===== config.mk =====
export PLATFORM = ihp-sg13g2
export DESIGN_NAME = game_flow_fsm
export DESIGN_NICKNAME = d
export VERILOG_FILES = /design/src/rtl/game_flow_fsm.sv
export SDC_FILE = /design/constraint.sdc
export NUM_CORES = 1
export LEC_CHECK = 0
export BUFFER_PORTS_ARGS = -buffer_cell sg13g2_buf_1
export CORE_AREA = 22 22 104 188
export CTS_CLUSTER_DIAMETER = 50
export DETAILED_ROUTE_END_ITERATION = 7
export DIE_AREA = 0 0 126 210
export PLACE_DENSITY = 0.89
export SYNTH_ARGS = -nofsm -noshare
export SYNTH_HDL_FRONTEND = slang
export SYNTH_SLANG_ARGS = --single-unit
export TNS_END_PERCENT = 10

===== constraint.sdc =====
create_clock -name clk -period 4.1 [get_ports clk]
set_input_delay 0.41 -clock clk [delete_from_list [all_inputs] [get_ports clk]]
set_output_delay 0.41 -clock clk [all_outputs]
set_load 0.01 [all_outputs]

===== src/rtl/game_flow_fsm.sv =====
// game_flow_fsm
// In-game sequencer for the Tetris core. It decides when a piece spawns,
// when gravity moves it, when it locks (lock delay with a bounded budget of
// move-resets and an optional step reset), and it walks the line-clear,
// garbage and entry-delay phases before the next spawn. A blocked spawn
// ends the game in TOP_OUT.
//
// Ports:
//   clk, rst_l          clock, asynchronous active-low reset
//   game_start          start request, honoured in IDLE and TOP_OUT
//   game_end            abort to IDLE, overrides every other transition
//   user_input          a move/rotate succeeded this cycle
//   hard_drop           hard-drop request
//   soft_drop           soft drop held (shortens the gravity period)
//   falling_row/col     position of the falling piece (row grows downward)
//   ghost_row/col       position of the ghost piece
//   lines_pending       the locked piece completed at least one line
//   clear_done          playfield finished clearing
//   garbage_pending     garbage rows are queued
//   garbage_done        garbage unit finished
//   spawn_blocked       spawn location is occupied
//   new_tetromino       one-cycle spawn pulse
//   gravity_tick        move the piece down one row (combinational)
//   falling_piece_lock  one-cycle lock pulse
//   line_clear          clear request level
//   load_garbage        garbage request level
//   top_out             game-over level
//   lock_resets_used    move-resets consumed by the current piece
//   state_dbg           current FSM state encoding
//
// Handshakes: line_clear and load_garbage are request levels that stay high
// for as long as the FSM sits in the matching state; the partner raises
// clear_done / garbage_done for one or more cycles and the FSM leaves on the
// clock edge that follows the first cycle where done is seen high.

module game_flow_fsm #(
    parameter int COORD_W          = 5,
    parameter int CTR_W            = 32,
    parameter int LOCK_DELAY       = 15,
    parameter int MAX_LOCK_RESETS  = 15,
    parameter int GRAVITY_PERIOD   = 60,
    parameter int SOFT_DROP_PERIOD = 3,
    parameter int ENTRY_DELAY      = 0,
    parameter int STEP_RESET_EN    = 1,
    parameter int RST_W            = $clog2(MAX_LOCK_RESETS + 1)
) (
    input  logic               clk,
    input  logic               rst_l,
    input  logic               game_start,
    input  logic               game_end,
    input  logic               user_input,
    input  logic               hard_drop,
    input  logic               soft_drop,
    input  logic [COORD_W-1:0] falling_row,
    input  logic [COORD_W-1:0] falling_col,
    input  logic [COORD_W-1:0] ghost_row,
    input  logic [COORD_W-1:0] ghost_col,
    input  logic               lines_pending,
    input  logic               clear_done,
    input  logic               garbage_pending,
    input  logic               garbage_done,
    input  logic               spawn_blocked,
    output logic               new_tetromino,
    output logic               gravity_tick,
    output logic               falling_piece_lock,
    output logic               line_clear,
    output logic               load_garbage,
    output logic               top_out,
    output logic [RST_W-1:0]   lock_resets_used,
    output logic [2:0]         state_dbg
);

    typedef enum logic [2:0] {
        S_IDLE         = 3'd0,
        S_NEW_PIECE    = 3'd1,
        S_PIECE_FALL   = 3'd2,
        S_PIECE_LOCK   = 3'd3,
        S_LINE_CLEAR   = 3'd4,
        S_LOAD_GARBAGE = 3'd5,
        S_ENTRY        = 3'd6,
        S_TOP_OUT      = 3'd7
    } state_t;

    localparam logic [CTR_W-1:0] CTR_ONE    = CTR_W'(1);
    localparam logic [CTR_W-1:0] LOCK_LOAD  = CTR_W'(LOCK_DELAY);
    localparam logic [CTR_W-1:0] GRAV_LAST  = CTR_W'(GRAVITY_PERIOD - 1);
    localparam logic [CTR_W-1:0] SOFT_LAST  = CTR_W'(SOFT_DROP_PERIOD - 1);
    // ENTRY always lasts at least one cycle; with a delay of d it lasts d.
    localparam logic [CTR_W-1:0] ENTRY_LAST = (ENTRY_DELAY == 0) ? '0 : CTR_W'(ENTRY_DELAY - 1);
    localparam logic [RST_W-1:0] RST_ONE    = RST_W'(1);
    localparam logic [RST_W-1:0] MAX_RST    = RST_W'(MAX_LOCK_RESETS);

    state_t             state, state_n;
    logic [CTR_W-1:0]   lock_ctr, lock_n;
    logic [CTR_W-1:0]   grav_ctr, grav_n;
    logic [CTR_W-1:0]   entry_ctr, entry_n;
    logic [RST_W-1:0]   reset_cnt, rcnt_n;
    logic [COORD_W-1:0] lowest_row, low_n;
    logic               grounded;

    assign grounded = (state == S_PIECE_FALL) &&
                      (falling_row == ghost_row) && (falling_col == ghost_col);

    always_ff @(posedge clk or negedge rst_l) begin
        if (!rst_l) begin
            state      <= S_IDLE;
            lock_ctr   <= '0;
            grav_ctr   <= '0;
            entry_ctr  <= '0;
            reset_cnt  <= '0;
            lowest_row <= '0;
        end else begin
            state      <= state_n;
            lock_ctr   <= lock_n;
            grav_ctr   <= grav_n;
            entry_ctr  <= entry_n;
            reset_cnt  <= rcnt_n;
            lowest_row <= low_n;
        end
    end

    always_comb begin
        state_n      = state;
        lock_n       = lock_ctr;
        grav_n       = grav_ctr;
        entry_n      = entry_ctr;
        rcnt_n       = reset_cnt;
        low_n        = lowest_row;
        gravity_tick = 1'b0;

        case (state)
            S_IDLE: begin
                if (game_start) state_n = S_NEW_PIECE;
            end

            S_NEW_PIECE: begin
                lock_n  = LOCK_LOAD;
                grav_n  = GRAV_LAST;
                rcnt_n  = '0;
                low_n   = '0;
                state_n = spawn_blocked ? S_TOP_OUT : S_PIECE_FALL;
            end

            S_PIECE_FALL: begin
                if (hard_drop) begin
                    // Hard drop freezes every counter: no tick, no reload.
                    state_n = S_PIECE_LOCK;
                end else begin
                    if (grounded && (lock_ctr == '0)) begin
                        state_n = S_PIECE_LOCK;
                    end else if ((STEP_RESET_EN != 0) && (falling_row > lowest_row)) begin
                        // New lowest row: a fresh lock budget for this depth.
                        low_n  = falling_row;
                        lock_n = LOCK_LOAD;
                        rcnt_n = '0;
                    end else if (grounded && user_input && (reset_cnt < MAX_RST)) begin
                        lock_n = LOCK_LOAD;
                        rcnt_n = reset_cnt + RST_ONE;
                    end else if (grounded) begin
                        lock_n = lock_ctr - CTR_ONE;
                    end

                    if (!grounded) begin
                        // Pressing soft drop with a long way to go replaces the
                        // countdown with the short period instead of ticking.
                        if (soft_drop && (grav_ctr > SOFT_LAST)) begin
                            grav_n = SOFT_LAST;
                        end else if (grav_ctr == '0) begin
                            gravity_tick = 1'b1;
                            grav_n       = soft_drop ? SOFT_LAST : GRAV_LAST;
                        end else begin
                            grav_n = grav_ctr - CTR_ONE;
                        end
                    end
                end
            end

            S_PIECE_LOCK: begin
                if (lines_pending)        state_n = S_LINE_CLEAR;
                else if (garbage_pending) state_n = S_LOAD_GARBAGE;
                else                      state_n = S_ENTRY;
            end

            S_LINE_CLEAR: begin
                if (clear_done) state_n = garbage_pending ? S_LOAD_GARBAGE : S_ENTRY;
            end

            S_LOAD_GARBAGE: begin
                if (garbage_done) state_n = S_ENTRY;
            end

            S_ENTRY: begin
                if (entry_ctr >= ENTRY_LAST) begin
                    entry_n = '0;
                    state_n = S_NEW_PIECE;
                end else begin
                    entry_n = entry_ctr + CTR_ONE;
                end
            end

            S_TOP_OUT: begin
                if (game_start) state_n = S_NEW_PIECE;
            end

            default: state_n = S_IDLE;
        endcase

        // Abort wins over everything; clearing the count keeps IDLE outputs at 0.
        if (game_end) begin
            state_n = S_IDLE;
            rcnt_n  = '0;
            entry_n = '0;
        end
    end

    assign new_tetromino      = (state == S_NEW_PIECE);
    assign falling_piece_lock = (state == S_PIECE_LOCK);
    assign line_clear         = (state == S_LINE_CLEAR);
    assign load_garbage       = (state == S_LOAD_GARBAGE);
    assign top_out            = (state == S_TOP_OUT);
    assign lock_resets_used   = reset_cnt;
    assign state_dbg          = state;

endmodule


===== ihp-sg13g2_excerpts/config.mk =====
# Some lines of ihp-sg13g2/config.mk
# The design's config.mk overrides what is set with ?=.
export DONT_USE_CELLS += \
sg13g2_lgcp_1 \
sg13g2_sighold \
sg13g2_slgcp_1 \
sg13g2_dfrbp_2
export MIN_ROUTING_LAYER    ?= Metal2
export MAX_ROUTING_LAYER    ?= Metal5

===== ihp-sg13g2_excerpts/tech.lef =====
# Some lines of ihp-sg13g2/lef/sg13g2_tech.lef
LAYER Metal1
  TYPE ROUTING ;
  DIRECTION HORIZONTAL ;
  PITCH 0.42 ;
  WIDTH 0.16 ;
END Metal1
LAYER Metal2
  TYPE ROUTING ;
  DIRECTION VERTICAL ;
  PITCH 0.48 ;
  WIDTH 0.20 ;
END Metal2
LAYER Metal3
  TYPE ROUTING ;
  DIRECTION HORIZONTAL ;
  PITCH 0.42 ;
  WIDTH 0.20 ;
END Metal3
LAYER Metal4
  TYPE ROUTING ;
  DIRECTION VERTICAL ;
  PITCH 0.48 ;
  WIDTH 0.20 ;
END Metal4
LAYER Metal5
  TYPE ROUTING ;
  DIRECTION HORIZONTAL ;
  PITCH 0.42 ;
  WIDTH 0.20 ;
END Metal5
# Some lines of ihp-sg13g2/lef/sg13g2_stdcell.lef
SITE CoreSite
  CLASS CORE ;
  SIZE 0.48 BY 3.78 ;
END CoreSite

===== ihp-sg13g2_excerpts/setRC.tcl =====
# Some lines of ihp-sg13g2/setRC.tcl
# Resistance in kohm and capacitance in pF, per um of wire. Final timing uses extracted values instead.
set_layer_rc -layer Metal2 -resistance 2.53519E-03 -capacitance 1.69121E-04
set_layer_rc -layer Metal3 -resistance 1.54329E-03 -capacitance 1.82832E-04
set_layer_rc -layer Metal4 -resistance 6.31424E-04 -capacitance 1.66454E-04
set_layer_rc -layer Metal5 -resistance 6.84051E-04 -capacitance 8.57431E-05
set_wire_rc -signal -resistance 2.07259E-03 -capacitance 1.73072E-04
set_wire_rc -clock -resistance 2.48603E-03 -capacitance 1.44812E-04

===== ihp-sg13g2_excerpts/cells.lib =====
/* Excerpt of the cell library that the flow read, with its values unchanged. Cells: for some kinds
   of gate, the type with the most total area after synthesis of the first run. Some cells of the
   worst setup path after layout of the first run are included. Delay tables are given for some arcs
   of that path, cut to the rows and columns near its slews and loads. Of an arc's conditions, only
   those that set its delay on the path are kept. Other cells, attributes and tables are omitted. */
/* ihp-sg13g2/lib/sg13g2_stdcell_typ_1p20V_25C.lib */
library (sg13g2_stdcell_typ_1p20V_25C) {
  delay_model : table_lookup;
  capacitive_load_unit (1,pf);
  leakage_power_unit : "1pW";
  time_unit : "1ns";
  voltage_unit : "1V";
  nom_temperature : 25;
  nom_voltage : 1.2;
  operating_conditions (sg13g2_stdcell_typ_1p20V_25C) {
    process : 1;
    temperature : 25;
    voltage : 1.2;
  }
  lu_table_template (TIMING_DELAY_7x7ds1) {
    variable_1 : input_net_transition;
    variable_2 : total_output_net_capacitance;
  }
  cell (sg13g2_a21o_1) {
    area : 12.7008;
    cell_leakage_power : 158.296;
    pin (X) {
      direction : "output";
      function : "((A1*A2)+B1)";
      max_capacitance : 0.3;
    }
    pin (A1) {
      direction : "input";
      capacitance : 0.00271758;
    }
    pin (A2) {
      direction : "input";
      capacitance : 0.00280734;
    }
    pin (B1) {
      direction : "input";
      capacitance : 0.00263163;
    }
  }
  cell (sg13g2_a221oi_1) {
    area : 14.5152;
    pin (Y) {
      direction : "output";
      function : "!((A1*A2)+(B1*B2)+C1)";
      max_capacitance : 0.3;
      timing () {
        related_pin : "B1";
        timing_sense : negative_unate;
        timing_type : combinational;
        when : "(A1 * !A2 * B2 * !C1)";
        cell_rise (TIMING_DELAY_7x7ds1) {
          index_1 ("0.3294, 0.6408, 1.263");
          index_2 ("0.0234, 0.039, 0.0648");
          values ( \
            "0.40228, 0.54362, 0.772564", \
            "0.48954, 0.64349, 0.881386", \
            "0.618826, 0.801697, 1.06937" \
          );
        }
      }
    }
    pin (A1) {
      direction : "input";
      capacitance : 0.00296655;
    }
    pin (A2) {
      direction : "input";
      capacitance : 0.00300247;
    }
    pin (B1) {
      direction : "input";
      capacitance : 0.00292453;
    }
    pin (B2) {
      direction : "input";
      capacitance : 0.00302059;
    }
    pin (C1) {
      direction : "input";
      capacitance : 0.0028559;
    }
  }
  cell (sg13g2_buf_1) {
    area : 7.2576;
    pin (X) {
      direction : "output";
      function : "A";
      max_capacitance : 0.3;
      timing () {
        related_pin : "A";
        timing_sense : positive_unate;
        timing_type : combinational;
        cell_rise (TIMING_DELAY_7x7ds1) {
          index_1 ("0.0186, 0.0966, 0.174, 0.3294, 0.6408");
          index_2 ("0.001, 0.0234, 0.039, 0.0648");
          values ( \
            "0.0497009, 0.115315, 0.158891, 0.230819", \
            "0.0829743, 0.149228, 0.192875, 0.26469", \
            "0.103788, 0.170779, 0.214343, 0.286279", \
            "0.132908, 0.202704, 0.246186, 0.317797", \
            "0.172056, 0.249008, 0.292117, 0.363637" \
          );
        }
      }
    }
    pin (A) {
      direction : "input";
      capacitance : 0.00226339;
    }
  }
  cell (sg13g2_dfrbpq_1) {
    area : 48.9888;
    cell_leakage_power : 510.516;
    pin (Q) {
      direction : "output";
      function : "IQ";
      max_capacitance : 0.3;
      timing () {
        related_pin : "CLK";
        timing_sense : non_unate;
        timing_type : rising_edge;
        cell_rise (TIMING_DELAY_7x7ds1) {
          index_1 ("0.0186, 0.0966, 0.174");
          index_2 ("0.001, 0.0234, 0.039, 0.0648");
          values ( \
            "0.156312, 0.221556, 0.264872, 0.336742", \
            "0.193883, 0.259702, 0.303134, 0.374646", \
            "0.219552, 0.28525, 0.328671, 0.400172" \
          );
        }
      }
    }
    pin (CLK) {
      direction : "input";
      capacitance : 0.00276968;
    }
    pin (D) {
      direction : "input";
      capacitance : 0.00141962;
    }
    pin (RESET_B) {
      direction : "input";
      capacitance : 0.00508666;
    }
    ff (IQ,IQN) {
      clear : "RESET_B'";
      clocked_on : "CLK";
      next_state : "D";
    }
  }
  cell (sg13g2_nand4_1) {
    area : 10.8864;
    pin (Y) {
      direction : "output";
      function : "!(A*B*C*D)";
      max_capacitance : 0.3;
      timing () {
        related_pin : "B";
        timing_sense : negative_unate;
        timing_type : combinational;
        cell_fall (TIMING_DELAY_7x7ds1) {
          index_1 ("0.0966, 0.174");
          index_2 ("0.0234, 0.039, 0.0648");
          values ( \
            "0.281225, 0.404159, 0.607289", \
            "0.311595, 0.435433, 0.638403" \
          );
        }
      }
    }
    pin (A) {
      direction : "input";
      capacitance : 0.00287103;
    }
    pin (B) {
      direction : "input";
      capacitance : 0.00301034;
    }
    pin (C) {
      direction : "input";
      capacitance : 0.00302907;
    }
    pin (D) {
      direction : "input";
      capacitance : 0.00299934;
    }
  }
  cell (sg13g2_nor4_2) {
    area : 21.7728;
    pin (Y) {
      direction : "output";
      function : "!(A+B+C+D)";
      max_capacitance : 0.6;
      timing () {
        related_pin : "B";
        timing_sense : negative_unate;
        timing_type : combinational;
        cell_rise (TIMING_DELAY_7x7ds1) {
          index_1 ("0.0186, 0.0966");
          index_2 ("0.001, 0.0468");
          values ( \
            "0.106402, 0.381209", \
            "0.131772, 0.407908" \
          );
        }
      }
    }
    pin (A) {
      direction : "input";
      capacitance : 0.00575888;
    }
    pin (B) {
      direction : "input";
      capacitance : 0.00571716;
    }
    pin (C) {
      direction : "input";
      capacitance : 0.00567206;
    }
    pin (D) {
      direction : "input";
      capacitance : 0.00553397;
    }
  }
  cell (sg13g2_o21ai_1) {
    area : 9.072;
    cell_leakage_power : 126.64;
    pin (Y) {
      direction : "output";
      function : "!((A1+A2)*B1)";
      max_capacitance : 0.3;
      timing () {
        related_pin : "B1";
        timing_sense : negative_unate;
        timing_type : combinational;
        when : "(!A1 * A2)";
        cell_fall (TIMING_DELAY_7x7ds1) {
          index_1 ("0.0186, 0.0966, 0.174");
          index_2 ("0.001, 0.0234");
          values ( \
            "0.0305325, 0.125421", \
            "0.0513187, 0.164905", \
            "0.0623565, 0.198658" \
          );
        }
      }
    }
    pin (A1) {
      direction : "input";
      capacitance : 0.00337155;
    }
    pin (A2) {
      direction : "input";
      capacitance : 0.0033406;
    }
    pin (B1) {
      direction : "input";
      capacitance : 0.00320963;
    }
  }
}

[Word level (Yosys, flattened, before mapping)]
Cells that the tools add are included.
Operators by class
  add/subtract/negate cells: 3
  order comparisons: 3
  equality and inequality tests: 21
  muxes and demuxes: 37
  reductions and logical operators: 17
Operators by type and width (count)
  two-way mux 32 bit: 9
  one-hot mux 32 bit (2 select lines): 2
  logical NOT 32 bit: 2
  subtractor 32 x 1 -> 32 bit (second input constant): 2
  > comparator 32 x 2 -> 1 bit (second input constant): 1
  two-way mux 3 bit: 7
  one-hot mux 3 bit (7 select lines): 1
  two-way mux 4 bit: 5
  AND reduction 4 bit: 4
  two-way mux 5 bit: 3
  equality test 3 bit (second input constant): 4
  != test 3 bit (second input constant): 4
  equality test 5 bit: 2
  one-hot mux 5 bit (2 select lines): 1
  != test 4 x 2 -> 1 bit (second input constant): 2
  one-hot mux 4 bit (2 select lines): 1
  equality test 3 x 2 -> 1 bit (second input constant): 2
  logical AND 1 bit: 6
  two-way mux 6 bit: 1
  != test 2 bit (second input constant): 3
  > comparator 5 bit: 1
  two-way mux 1 bit: 5
  adder 4 x 1 -> 4 bit (second input constant): 1
  < comparator 4 bit (second input constant): 1
  other kinds (10): 11
Word-level totals
  register bits: 76
  input port bits: 32
  output and inout bits: 13

[Logic depth before layout (Yosys ltp)]
Gate-level depths: netlist of the first run.
  word-level depth: 11
  mapped depth: 10
  mapped depth without buffers: 7

[Worst setup path before layout of the first run]
No wires, ideal clock.
  kind: input -> register
  start: input falling_col[3]
  end: register lock_ctr[14]
  setup time: 0.117 ns
  data arrival time: 1.549 ns
  data required time: 3.983 ns
  slack: 2.434 ns
  stages on the path: 9
  cells stage by stage: xor2_1 nor4_2 nand4_1 a221oi_1 nand4_1 buf_4 buf_8 nor4_2 a21o_1
Between the ends
  cells in the longest elaborated chain, start to end: 9
RTL lines
  start, declared: RTL line 55  | input logic [COORD_W-1:0] falling_col,
  equality test 5 bit *: RTL line 102  | (falling_row == ghost_row) && (falling_col == ghost_col);
  logical AND 1 bit *: RTL line 102
  logical AND 1 bit (2 in series): RTL line 156  | end else if (grounded && user_input && (reset_cnt < MAX_RST)) begin
  two-way mux 32 bit: RTL line 156
  two-way mux 32 bit: RTL line 151  | end else if ((STEP_RESET_EN != 0) && (falling_row > lowest_row)) begin
  two-way mux 32 bit: RTL line 149  | if (grounded && (lock_ctr == '0)) begin
  two-way mux 32 bit: RTL line 145  | if (hard_drop) begin
  one-hot mux 32 bit (2 select lines): RTL line 131  | case (state)
  end signal, assigned: RTL line 114  | lock_ctr <= lock_n;
  end, declared: RTL line 94  | logic [CTR_W-1:0] lock_ctr, lock_n;
Mark *: on every way between the ends. The rest lies on a longest branch, timed or not. The select of a mux whose other input is x is not followed.
A chain may end at the register's enable or synchronous reset.

[Worst setup path in the final report of the first run]
  start: register state[1] (netlist: state_dbg[1])
  end: register lock_ctr[6]
Between the ends
  cells in the longest elaborated chain, start to end: 10
RTL lines
  start, declared: RTL line 93  | state_t state, state_n;
  start signal, assigned: RTL line 113  | state <= state_n;
  equality test 3 x 2 -> 1 bit: RTL line 101, 131
  logical AND 1 bit: RTL line 101  | assign grounded = (state == S_PIECE_FALL) &&
  logical AND 1 bit: RTL line 102
  logical AND 1 bit (2 in series): RTL line 156
  two-way mux 32 bit: RTL line 156
  two-way mux 32 bit: RTL line 151
  two-way mux 32 bit: RTL line 149
  two-way mux 32 bit: RTL line 145
  one-hot mux 32 bit (2 select lines): RTL line 131
Several ways; a longest one is shown, not always the timed one. The select of a mux whose other input is x is not followed.

[Use of the excerpt's cells after synthesis of the first run]
Instances and area
  dfrbpq_1: count 76, area 3723.1 µm²
  o21ai_1: count 74, area 671.3 µm²
  a21o_1: count 34, area 431.8 µm²
  nor4_2: count 15, area 326.6 µm²
  nand4_1: count 13, area 141.5 µm²
  buf_1: count 13, area 94.3 µm²
  a221oi_1: count 5, area 72.6 µm²
  other types (29): count 319, area 3065.8 µm²
  all cells: count 549, area 8527.2 µm²

[Worst setup path after layout of the first run, arc by arc]
Extracted parasitics: loads include the wires, and delays are computed at the effective capacitance, not at the whole load.
Launch
  kind: register -> register
  launch clock arrival: 0.2947 ns
Arcs
  dfrbpq_1: arc CLK->Q, edge in and out rise->rise, input wire delay 0.0000 ns, input transition 0.0279 ns, output load 0.0372 pF, arc delay 0.2638 ns
  nand2b_2: arc B->Y, edge in and out rise->fall, input wire delay 0.0010 ns, input transition 0.1558 ns, output load 0.0148 pF, arc delay 0.0998 ns
  nor4_2: arc B->Y, edge in and out fall->rise, input wire delay 0.0002 ns, input transition 0.0756 ns, output load 0.0085 pF, arc delay 0.1703 ns
  nand4_1: arc B->Y, edge in and out rise->fall, input wire delay 0.0001 ns, input transition 0.1329 ns, output load 0.0320 pF, arc delay 0.3632 ns
  a221oi_1: arc B1->Y, edge in and out fall->rise, input wire delay 0.0011 ns, input transition 0.3718 ns, output load 0.0364 pF, arc delay 0.5332 ns
  buf_1: arc A->X, edge in and out rise->rise, input wire delay 0.0007 ns, input transition 0.5092 ns, output load 0.0257 pF, arc delay 0.2355 ns
  buf_1: arc A->X, edge in and out rise->rise, input wire delay 0.0004 ns, input transition 0.1142 ns, output load 0.0369 pF, arc delay 0.1915 ns
  o21ai_1: arc B1->Y, edge in and out rise->fall, input wire delay 0.0005 ns, input transition 0.1559 ns, output load 0.0092 pF, arc delay 0.1076 ns
  a21o_1: arc A2->X, edge in and out fall->fall, input wire delay 0.0001 ns, input transition 0.0847 ns, output load 0.0027 pF, arc delay 0.1319 ns
At the end point
  data arrival time: 2.3956 ns
  data required time: 4.2806 ns
  slack: 1.8849 ns

==> results by stage, run 1 <==
Drt:
- The routed length on Metal4 is a little under 1000 µm.
- After detailed routing, the total wire length is about 16000 µm.
- The number of search-and-repair iterations in the first detailed-routing pass is 4.
- Dividing the detail-routed wire length by the instance count gives 26.93 µm.
- The initial detailed-routing violation count is 324.
- The total number of vias is 4365.
- After detailed routing, the number of vias per cell comes to 7.144.
- The routed length on Metal2 is 10260 µm.
- The count of antenna-violating nets left after detailed routing is 0.
- The remaining design rule violation count is 0.
- Wire segments on Metal3 add up to between 5000 and 6000 µm in the final route.
- The highest layer used for signal routing is Metal5.

Logic synthesis:
- The number of different library cells used by synthesis comes to 36.
- The synthesized netlist net count is 581.
- The proportion of synthesized chip area in sequential cells is 0.4366.
- Counting flops and latches in the post-synthesis netlist gives 76.
- The average cell area after synthesis is 15.53 µm².
- The number of instances in the synthesized netlist is 549.
- Ranked by total cell area, the synthesized netlist is headed by sg13g2_dfrbpq_1 (44%), sg13g2_o21ai_1 (7.9%), sg13g2_a21o_1 (5.1%), sg13g2_nor4_2 (3.8%), sg13g2_nor2_1 (3.7%).
- The biggest area contributor in the post-synthesis netlist is sg13g2_dfrbpq_1.
- The area of the mapped netlist is 0.008528 mm².
- For this run, the number of Yosys warnings is 1.
- The share of synthesized area in the top cell type comes to 0.4366.

Clocking:
- CTS saw 76 sinks.
- The worst-skew pair later-pin latency is about 0.30 ns.
- The hold buffer count at CTS is 0.
- The number of buffers between clock root and the deepest sink is 2.
- The clock tree root buffer cell is sg13g2_buf_8.
- After clock tree synthesis, the clock-pin slew on the worst setup and hold paths is 0.03 ns.
- The clock tree from TritonCTS is built.
- In this run the post-CTS setup repair buffer count came out at 0.
- TritonCTS created 17 clock buffers.
- The H-tree was split into 4 levels.
- The count of instances resized after the clock tree is built is 0.

Floorplan:
- The core region is 0.01326 mm².
- The top-level I/O count is 45.
- The height of the die is 210 µm.
- The design received a total of 0 well taps at floorplan.
- The die span in x is 126 µm.
- The initialized floorplan defines 43 standard-cell rows.
- The total die area is 0.02646 mm².
- The initial cell density of the core is 0.6430.

Cells and area:
- The area occupied by registers is roughly 0.0037 mm².
- The number of cells in the finished layout apart from fillers is 611.
- The library cell used most frequently in the layout, excluding fill and tap cells, is sg13g2_buf_1.
- The net count reported at finish is 641.
- The area growth from synthesis to layout is 10.70%.
- The area of the multi-input gates is 0.004166 mm².
- Of the cells placed in the final design, the portion with a size suffix greater than 1 is 0.06383.
- Fill cells in the final layout number 610.
- The library cells used most frequently in the layout, excluding fill and tap cells, are sg13g2_buf_1 (79), sg13g2_dfrbpq_1 (76), sg13g2_o21ai_1 (74).
- The number of antenna diodes in the final layout is 0.

Placed design:
- The post-placement worst setup slack is around 1.7 ns.
- Routability-driven placement finished with a final weighted congestion of around 0.46.
- Buffers placed on the I/O ports in this run total 44.
- The number of instances in the placed design is slightly below 600.
- Once detailed placement completed, the half-perimeter wirelength came to 12470 µm.

Worst hold path:
- The worst hold path terminates at grav_ctr[31].
- The worst hold path stage count is 2.
- The worst min-delay path startpoint is grav_ctr[31].
- The path class of the tightest hold or removal check is reg2reg.

Timing:
- The setup total negative slack is 0 ns.
- Derived from the worst setup path, the maximum achievable clock frequency is 451.5 MHz.
- The headroom to the max-slew limit is 0.7969.
- Setup repair after global routing left no endpoint under its margin.
- The number of setup violations in the final report is 0.
- At the pin with the least slew margin, the transition time is 0.5092 ns.
- The max-fanout violation count is 1.
- The final count of hold timing violations is 0.
- The number of pins with negative max-slew slack in the final report is 0.
- Setup slack closes at 1.885 ns.
- The period utilization is 0.5403.
- For the final database, setup skew stands at 0.006797 ns.
- The worst path in the final design needs a cycle of 2.215 ns, including I/O delays and setup.

Power:
- The static leakage power is 0.2974 µW.
- IR analysis of the VDD net gives a maximum drop of around 3000 µV.
- The power density over cell area is 254.7 mW/mm².

Setup path:
- The master of the slowest instance on the critical path is sg13g2_a221oi_1.
- The critical path's most frequent cell is sg13g2_buf_1.
- The cell count of the worst reg-to-reg path is 8.
- The signal on the critical path passes through nand2b_2 -> nor4_2 -> nand4_1 -> a221oi_1 -> buf_1 -> buf_1 -> o21ai_1 -> a21o_1.
- The largest single stage delay on the critical path is 0.53 ns.
- The worst setup path is launched from a flip-flop.
- The startpoint identified for the worst register-to-register timing path is state_dbg[1].
- Setup slack on the worst reg-to-reg path comes out at 1.88 ns.
- The data arrival time of the worst path is 2.40 ns.
- The worst setup path is captured at a flip-flop.
- The endpoint of the worst register-to-register path is lock_ctr[6].
- Along the worst path, the maximum fanout reaches 8.
- STA puts the critical path data required time at 4.28 ns.
- The worst setup path is of the reg2reg kind.

Global routing:
- The total overflow left after global routing is 0.
- The via count of the first global-routing pass is approximately 4.1k.
- The aggregate global-route resource usage is 0.08747.
- The number of antenna violations at the first check in global routing is 0.
- The largest net degree at the start of global routing is 17.
- The global-route wire length before repair is between 20000 and 30000 µm.

Run status:
- The checks that failed: fanout limit.
- The run finished, with violations left.

Job:
- The number of maximum-capacitance violations is 0.
[critical path: cells and delay by family (launching register included)]
family	cells	cell delay, ns
AO/OA/AOI/OAI	3	0.77
buffers and inverters	2	0.43
AND/OR/NAND/NOR	3	0.63
flip-flops	1	0.26
[where the power goes]
part           internal (µW)  switching, µW
sequential              1070           36.5
clock                    586            243
combinational            172            300
total                   1830            579
[Yosys cell counts]
cell type and count:
sg13g2_buf_4 7, sg13g2_and4_1 1, sg13g2_o21ai_1 74, sg13g2_or2_2 1, sg13g2_buf_1 13, sg13g2_buf_2 13
sg13g2_and3_1 5, sg13g2_nor2_2 1, sg13g2_a21oi_1 30, sg13g2_or2_1 9, sg13g2_nand2b_1 18, sg13g2_inv_1 38
sg13g2_nand4_1 13, sg13g2_nor3_2 1, sg13g2_a21oi_2 1, sg13g2_mux2_1 12, sg13g2_dfrbpq_1 76, sg13g2_or3_1 6
sg13g2_a21o_1 34, sg13g2_nand3_1 8, sg13g2_nand2b_2 2, sg13g2_or4_1 5, sg13g2_nor3_1 23, sg13g2_nor4_2 15
sg13g2_xnor2_1 1, sg13g2_nand2_2 1, sg13g2_a221oi_1 5, sg13g2_and2_1 12, sg13g2_nand2_1 22, sg13g2_nor2_1 43
sg13g2_xor2_1 9, sg13g2_buf_8 5, sg13g2_nor2b_1 18, sg13g2_a22oi_1 14, sg13g2_nor4_1 11, sg13g2_nand3b_1 2
[through the flow]
stage	utilization	power, µW	instance area, µm²	hold WS, ns
6_report	0.7118	2405	9440	0.2877
5_1_grt	0.7118	2494	9440	0.2987
4_1_cts	0.7118	2402	9440	0.2801
3_5_place_dp	0.6536	1571	8669	0.2718
3_3_place_gp	0.6536	1548	8669	0.2713
2_1_floorplan	-	1477	8528	0.2543
[area by class of cell]
| cell class | count | area share |
|---|---|---|
| flip-flops and latches | 76 | 0.3944 |
| clock buffers | 17 | 0.07938 |
| inverters | 38 | 0.02191 |
| clock inverters | 4 | 0.002306 |
| repair buffers | 79 | 0.06073 |
| multi-input cells | 397 | 0.4413 |
[state kept, by name, summed over array words and instances, names as in the netlist]
| register | count |
|---|---|
| grav_ctr | 32 |
| lock_ctr | 32 |
| lock_resets_used | 4 |
| lowest_row | 5 |
| state_dbg | 3 |
[how the worst max path moves through the flow]
stage                        end  slack, ns  depth (start not counted)            from
detailed placement   lock_ctr[6]       1.72                          9  falling_row[1]
floorplan           lock_ctr[14]       2.43                          9  falling_col[3]
global route         lock_ctr[4]       1.71                          8    state_dbg[1]
finish               lock_ctr[6]       1.88                          8    state_dbg[1]
global placement    lock_ctr[23]       1.77                          9  falling_row[1]
CTS                  lock_ctr[6]       1.92                          8    state_dbg[1]
[cell families (layout without fill, tap and decap cells)]
logic type / after synthesis / in the layout / synth area share
DFF: 76 / 76 / 0.4366
xor gates and xnor gates: 10 / 10 / 0.01702
buffers and inverters: 76 / 138 / 0.07490
AOI/OAI and AO/OA: 158 / 158 / 0.1893
muxes: 12 / 12 / 0.02553
and+or+nand+nor: 217 / 217 / 0.2566
[per-layer routing]
layer   GRT usage  vias to the layer above
Metal5          0                        -
Metal4   0.003664                        6
Metal3    0.09370                      212
Metal2     0.2746                     2032
Metal1          -                     2115
Note: power is estimated with default switching activity, not from simulation.
==> run 2, diff against run 1 <==
--- a/config.mk
+++ b/config.mk
@@ -6,11 +6,11 @@
 export NUM_CORES = 1
 export LEC_CHECK = 0
 export BUFFER_PORTS_ARGS = -buffer_cell sg13g2_buf_1
-export CORE_AREA = 22 22 104 188
+export CORE_AREA = 22 22 112 204
 export CTS_CLUSTER_DIAMETER = 50
 export DETAILED_ROUTE_END_ITERATION = 7
-export DIE_AREA = 0 0 126 210
-export PLACE_DENSITY = 0.89
+export DIE_AREA = 0 0 134 226
+export PLACE_DENSITY = 0.79
 export SYNTH_ARGS = -nofsm -noshare
 export SYNTH_HDL_FRONTEND = slang
 export SYNTH_SLANG_ARGS = --single-unit
==> constraint.sdc (replaced) <==
create_clock -name clk -period 1.8 [get_ports clk]
set_input_delay 0.18 -clock clk [delete_from_list [all_inputs] [get_ports clk]]
set_output_delay 0.18 -clock clk [all_outputs]
set_load 0.01 [all_outputs]
==> results by stage, run 2 (synthesis results as in run 1) <==
Timing:
- Hold is met by 0.1361 ns.
- After layout, the worst setup slack is between 0.09 and 0.1 ns.
- The max-fanout violation count is 1.
- At the pin with the least slew margin, the transition time is around 0.29 ns.
- In the finished design, the share of the clock period the worst path needs comes to 0.9475.
- Setup repair after global routing could not meet its margin everywhere.
- The final count of hold timing violations came to 0.
- The number of setup violations in the final report is 0.
- For the final database, setup skew stands at approximately 0.0066 ns.
- The worst pin sits at a relative slew slack of 0.8859.
- The maximum clock frequency is 586.3 MHz.
- The number of pins with negative max-slew slack in the final report is 0.
- For the finished layout, the period the worst path requires is around 1.7 ns.
- The setup total negative slack is 0 ns.

Cells and area:
- Of the cells placed in the final design, the portion with a size suffix greater than 1 is 0.08783.
- The layout has 820 filler cells.
- In the layout the commonest cells are sg13g2_buf_1 (102), sg13g2_dfrbpq_1 (76), sg13g2_o21ai_1 (74).
- The area growth from synthesis to layout is 14.96%.
- The number of diodes added for antenna fixing is 0.
- In the final layout, the registers with the most flip-flops are grav_ctr: 32 flops, lock_ctr: 32 flops, lowest_row: 5 flops.
- For this run, the post-layout net count is 679.
- Leaving out fill and tap cells, the most frequent cell in the layout is sg13g2_buf_1.

Clocking:
- In this run the clock root is driven by a sg13g2_buf_8.
- No sink is reached through more buffers than the 2 on the longest clock path.
- The total CTS buffers is 17.
- For this design, the sink count on the clock tree is 76.
- After clock tree synthesis, the clock-pin slew on the worst setup and hold paths is 0.03 ns.
- The number of hold buffers added after CTS was 0.
- The clock tree from TritonCTS is built.
- The clock reaches the later pin of the worst-skew pair after 0.29 ns.
- The number of H-tree branching levels is 4.

Placed design:
- Routability-driven placement finished with a final weighted congestion of 0.4860.
- The post-placement worst setup slack is -0.04690 ns.
- The HPWL after detailed placement is 13190 µm.
- The number of input and output port buffers inserted is between 40 and 50.

Run status:
- The run finished, with violations left.
- The final reports fail on fanout limit.

Setup path:
- The endpoint of the worst register-to-register path is grav_ctr[21].
- Tracing the worst setup path back leads to its startpoint at grav_ctr[25].
- The launching element type of the critical path is a flip-flop.
- The worst register-to-register path begins at grav_ctr[25].
- The start-to-end type of the worst setup path is reg2reg.
- Data on the critical path is required at its endpoint by 1.96 ns.
- The setup slack on the worst flop-to-flop path is 0.09 ns.
- For the worst flop-to-flop path, the logic depth is 9.
- The data arrival time of the worst path is about 1.9 ns.
- The kind of end point of the critical path is a flip-flop.
- In this run the worst path has a maximum fanout of 8.

Global routing:
- The aggregate global-route resource usage is 0.07898.
- The via count of the first global-routing pass is 4127.
- The first global-routing pass estimated 26890 µm of wire.
- After global routing the overflow that remains totals 0.
- The number of antenna violations at the first check in global routing is 0.
- Entering global routing, the biggest net connects 17 pins.

Power:
- The share of total power dissipated in combinational logic is 0.207.
- The total net switching power is 1326 µW.
- The worst vdd rail ir drop is 5367 µV.
- The switching power share of the total is 0.2395.
- The design draws 5538 µW.
- The internal portion of the total power is 4211 µW.
- The part of the total power dissipated in sequential elements is 0.453.
- The power density over cell area is 564.9 mW/mm².
- Of the total power, the clock network draws 0.340.
- The static leakage power is 0.4455 µW.

Drt:
- The via-per-instance ratio is 6.753.
- For this run, design rule violations remaining after detail routing come to 0.
- The number of search-and-repair iterations in the first detailed-routing pass is 4.
- The total number of vias is 4383.
- The count of antenna-violating nets left after detailed routing is 0.
- The final layout contains routed wiring with a total length of 16780 µm.
- After the first detailed-routing iteration, the DRC count stood at approximately 330.
- The wire length per cell after detailed routing is between 20 and 30 µm.

Worst hold path:
- For hold timing, the worst endpoint is lock_resets_used[1].
- Counting instances, the worst hold path has a depth of 2.
- The worst hold path begins at game_end.
- The class of the tightest hold or removal check is in2reg.

Floorplan:
- The floorplan step defined a core boundary enclosing 0.01595 mm².
- The height of the die is 226 µm.
- The total die area is just over 0.03 mm².
- The die span in x is 134 µm.
- The initial cell density of the core is 0.5348.
- The count of inserted tapcells is 0.
- The top-level I/O count is 45.
- The number of placement rows is 47.

Job:
- The tool flagged a number of max-cap violations equal to 0.
[run 2: metal layers]
metal / track usage / wire [µm]
Metal4: 0.002626 / 1067
Metal3: 0.08522 / 5321
Metal5: 0 / 18
Metal2: 0.2484 / 10370
[run 2: worst max path at each step]
stage | end | depth (start not counted)
after floorplan | lock_ctr[14] | 9
final | grav_ctr[21] | 9
after global routing | lock_ctr[27] | 9
after CTS | lock_ctr[27] | 8
after detailed placement | lock_ctr[27] | 9
after global placement | lock_ctr[16] | 8
[run 2: what timing repair did]
action,CTS,global route
pin swaps,0,7
gates cloned,0,0
setup buffers,0,6
endpoints found under the setup margin,2,44
gates resized for setup,1,4
[run 2: metrics by stage]
step,std cells,utilization,cell area [µm²]
2_1_floorplan,549,-,8528
3_3_place_gp,622,0.5613,8950
3_5_place_dp,622,0.5613,8950
4_1_cts,643,0.6103,9732
5_1_grt,649,0.6147,9803
6_report,649,0.6147,9803
[run 2: area by class of cell]
cell class              count  area (µm²)  share of cell area
flip-flops and latches     76        3723              0.3798
repair buffers            117       910.8             0.09291
clock inverters             4       21.77            0.002221
inverters                  38       206.8             0.02110
clock buffers              17       749.3             0.07644
multi-input cells         397        4191              0.4275
[run 2: power by group through the flow]
stage | sequential [µW] | clock (µW) | combinational, µW
global placement | 2520 | 0 | 1080
CTS | 2510 | 1900 | 1120
finish | 2510 | 1880 | 1150
detailed placement | 2530 | 0 | 1110
global route | 2520 | 1970 | 1280
floorplan | 2510 | 0 | 853
[run 2: critical path, cell delays in order, from the launching register on]
cell and delay (ns):
sg13g2_dfrbpq_1 0.21, sg13g2_nor4_2 0.23, sg13g2_and4_1 0.21, sg13g2_nand4_1 0.18, sg13g2_buf_1 0.12, sg13g2_a21oi_2 0.20
sg13g2_buf_8 0.15, sg13g2_nor2b_1 0.12, sg13g2_o21ai_1 0.08, sg13g2_o21ai_1 0.06
==> run 3, diff against run 2 <==
--- a/config.mk
+++ b/config.mk
@@ -11,6 +11,7 @@
 export DETAILED_ROUTE_END_ITERATION = 7
 export DIE_AREA = 0 0 134 226
 export PLACE_DENSITY = 0.79
+export SKIP_LAST_GASP = 1
 export SYNTH_ARGS = -nofsm -noshare
 export SYNTH_HDL_FRONTEND = slang
 export SYNTH_SLANG_ARGS = --single-unit
==> constraint.sdc (replaced) <==
create_clock -name clk -period 1.5 [get_ports clk]
set_input_delay 0.15 -clock clk [delete_from_list [all_inputs] [get_ports clk]]
set_output_delay 0.15 -clock clk [all_outputs]
set_load 0.01 [all_outputs]
==> results by stage, run 3 (synthesis results as in run 1) <==
Floorplan:
- During tapcell insertion the tool placed 0 well taps.
- The initial cell density of the core is 0.5348.
- The area of the placeable core is between 0.015 and 0.02 mm².
- The floorplan step defined a die boundary enclosing roughly 0.03 mm².
- The floorplan step set the die height to 226 µm.
- The die span in x is around 130 µm.
- The top-level I/O count is 45.
- In this run the core area contains 47 standard-cell rows.

Setup path:
- The critical path is of the reg2reg type.
- The worst setup path is captured at a flip-flop.
- The launching element type of the critical path is a flip-flop.
- The largest incremental delay on the critical path is 0.25 ns.
- For the worst setup path, the data arrival time is approximately 1.8 ns.
- For this design, the slowest cell found on the critical path is sg13g2_or4_1.
- The sum of buffers and inverters on the critical path is 4.
- The data required time of the critical path is around 1.7 ns.
- The setup slack on the worst flop-to-flop path is -0.15 ns.
- Walking the worst path, the cells encountered are nor4_2 -> buf_2 -> nand3b_1 -> or4_1 -> nor4_2 -> a221oi_1 -> buf_2 -> buf_4 -> buf_2 -> o21ai_1 -> a21o_1.
- Among cell families on the critical path, the largest total delay comes from simple AND/OR/NAND/NOR gates.
- The most numerous cell type found on the critical path is sg13g2_buf_2.
- The highest net fanout along the worst path is 4.

Drt:
- The routed length on Metal4 is roughly 1700 µm.
- The via-per-instance ratio is 6.637.
- Summed over all layers, the routed wires come to 19370 µm.
- Summed over all nets, wire length on Metal3 after detailed routing comes to approximately 5700 µm.
- After detailed routing, the wire length on Metal2 is approximately 12000 µm.
- The wire length per cell after detailed routing is about 26 µm.
- The first detailed-routing pass took 5 iterations.
- The remaining design rule violation count is 0.
- The routed layout has between 4k and 5k vias.
- The highest layer used for signal routing is Metal5.
- After the first detailed-routing iteration, the DRC count stood at about 370.
- The count of nets left with antenna violations once routing finished came out at 0.

Timing:
- Setup repair after global routing could not meet its margin everywhere.
- The headroom to the max-slew limit is 0.8928.
- Setup violations remaining at the end of the flow were counted as 66.
- The number of pins with negative max-slew slack in the final report is 0.
- The worst-margin pin slew is roughly 0.27 ns.
- Based on the critical path, the design can be clocked at up to 605.0 MHz.
- The final count of hold timing violations is 0.
- The final setup skew is 0.01208 ns.
- In the post-route analysis, the smallest setup slack over all paths is -0.1528 ns.
- In the finished design, the share of the clock period the worst path needs comes to 1.102.
- On the final layout, the worst hold slack is 0.1085 ns.
- The worst path in the final design needs a cycle of 1.653 ns, including I/O delays and setup.
- The max-fanout violation count is 1.

Power:
- The static leakage power is 0.3931 µW.
- For this design the ratio of total power to cell area is roughly 650 mW/mm².
- The worst vdd rail ir drop is 6422 µV.

Global routing:
- Entering global routing, the biggest net connects 17 pins.
- The via count of the first global-routing pass is about 4.6k.
- The global-route wire length before repair is between 20000 and 30000 µm.
- For this run the aggregate overflow at the end of global routing stands at 0.
- The number of antenna violations at the first check in global routing is 0.
- The aggregate global-route resource usage is 0.08807.

Run status:
- The run finished, with violations left.
- The final reports fail on fanout limit, setup timing.

Clocking:
- Clock-pin slew was measured on the worst setup and hold paths at 0.03 ns.
- The number of H-tree branching levels is 4.
- The worst-skew pair later-pin latency is 0.30 ns.
- Clock tree synthesis selected as its root buffer the cell sg13g2_buf_8.
- The clock net in this run drives a total of 76 sinks.
- The clock tree from TritonCTS is built.
- The total CTS buffers is 17.
- The number of buffers between clock root and the deepest sink is 2.

Job:
- The number of maximum-capacitance violations is 0.

Cells and area:
- The area growth from synthesis to layout is 28.57%.
- The fraction of layout instances using a drive strength above 1 is 0.1316.
- Once layout is complete, the utilization of the core stands at 0.6876.
- In the layout the commonest cells are sg13g2_buf_1 (179), sg13g2_o21ai_1 (74), sg13g2_dfrbpq_1 (68).
- The library cell used most frequently in the layout, excluding fill and tap cells, is sg13g2_buf_1.
- The net count reported at finish is 782.
- The number of diodes added for antenna fixing is 0.
- In the final layout, the registers with the most flip-flops are grav_ctr: 32 flops, lock_ctr: 32 flops, lowest_row: 5 flops.
- The number of inserted filler cells in the final layout is between 700 and 800.

Placed design:
- Routability-driven placement finished with a final weighted congestion of 0.4808.
- The HPWL after detailed placement is 14620 µm.
- The number of input and output port buffers inserted is 44.

Worst hold path:
- The tightest min-delay check is of the in2reg type.
[run 3: cell types whose count changed in the layout (fill, tap and decap cells not counted), sizes merged]
cell / change
buf: +103
[run 3: layout make-up]
cell class                 instances  area [µm²]  share of cell area
sequential                        76        3738              0.3409
clock buffer                      17       749.3             0.06834
inverter                          38       206.8             0.01886
clock inverter                     4       21.77            0.001986
multi-input combinational        397        4233              0.3861
timing repair buffer             220        2016              0.1838
[run 3: stage by stage]
step / TNS (ns) / instance area [µm²] / power (µW) / setup slack [ns] / instances
floorplan: 0 / 8528 / 4037 / 0.02542 / 549
global placement: -6.628 / 9794 / 4635 / -0.2047 / 710
detailed placement: -8.514 / 9794 / 4706 / -0.2492 / 710
CTS: -1.521 / 10820 / 7037 / -0.05815 / 749
global route: -14.41 / 10960 / 7335 / -0.2895 / 752
finish: -5.867 / 10960 / 7079 / -0.1528 / 752
[run 3: timing repair]
| action | in CTS | in global routing |
|---|---|---|
| setup buffers | 18 | 6 |
| hold buffers | 0 | 0 |
| setup endpoints to repair | 65 | 74 |
| gates cloned | 0 | 0 |
| pin swaps | 20 | 14 |
| gates resized for setup | 21 | 20 |
[run 3: power breakdown]
part	switching [µW]	internal, µW
Sequential	71.3	2920
Combinational	980	844
Clock	663	1600
[run 3: final timing paths]
| path | from | to | cells past startpoint |
|---|---|---|---|
| worst min-delay path | game_end | lock_resets_used[0] | 2 |
| worst max register to register | lock_ctr[14] | lock_ctr[10] | 11 |
| worst min register to register | grav_ctr[31] | grav_ctr[31] | 2 |
| worst max-delay path | lock_ctr[14] | lock_ctr[10] | 11 |
| max in group asynchronous | rst_l | grav_ctr[8] | 4 |
| min in group asynchronous | rst_l | lock_ctr[3] | 2 |
[run 3: routing by layer]
layer / track usage / vias to the layer above
Metal5: 0 / -
Metal4: 0.005406 / 4
Metal3: 0.09269 / 293
Metal1: - / 2418
Metal2: 0.2776 / 2276
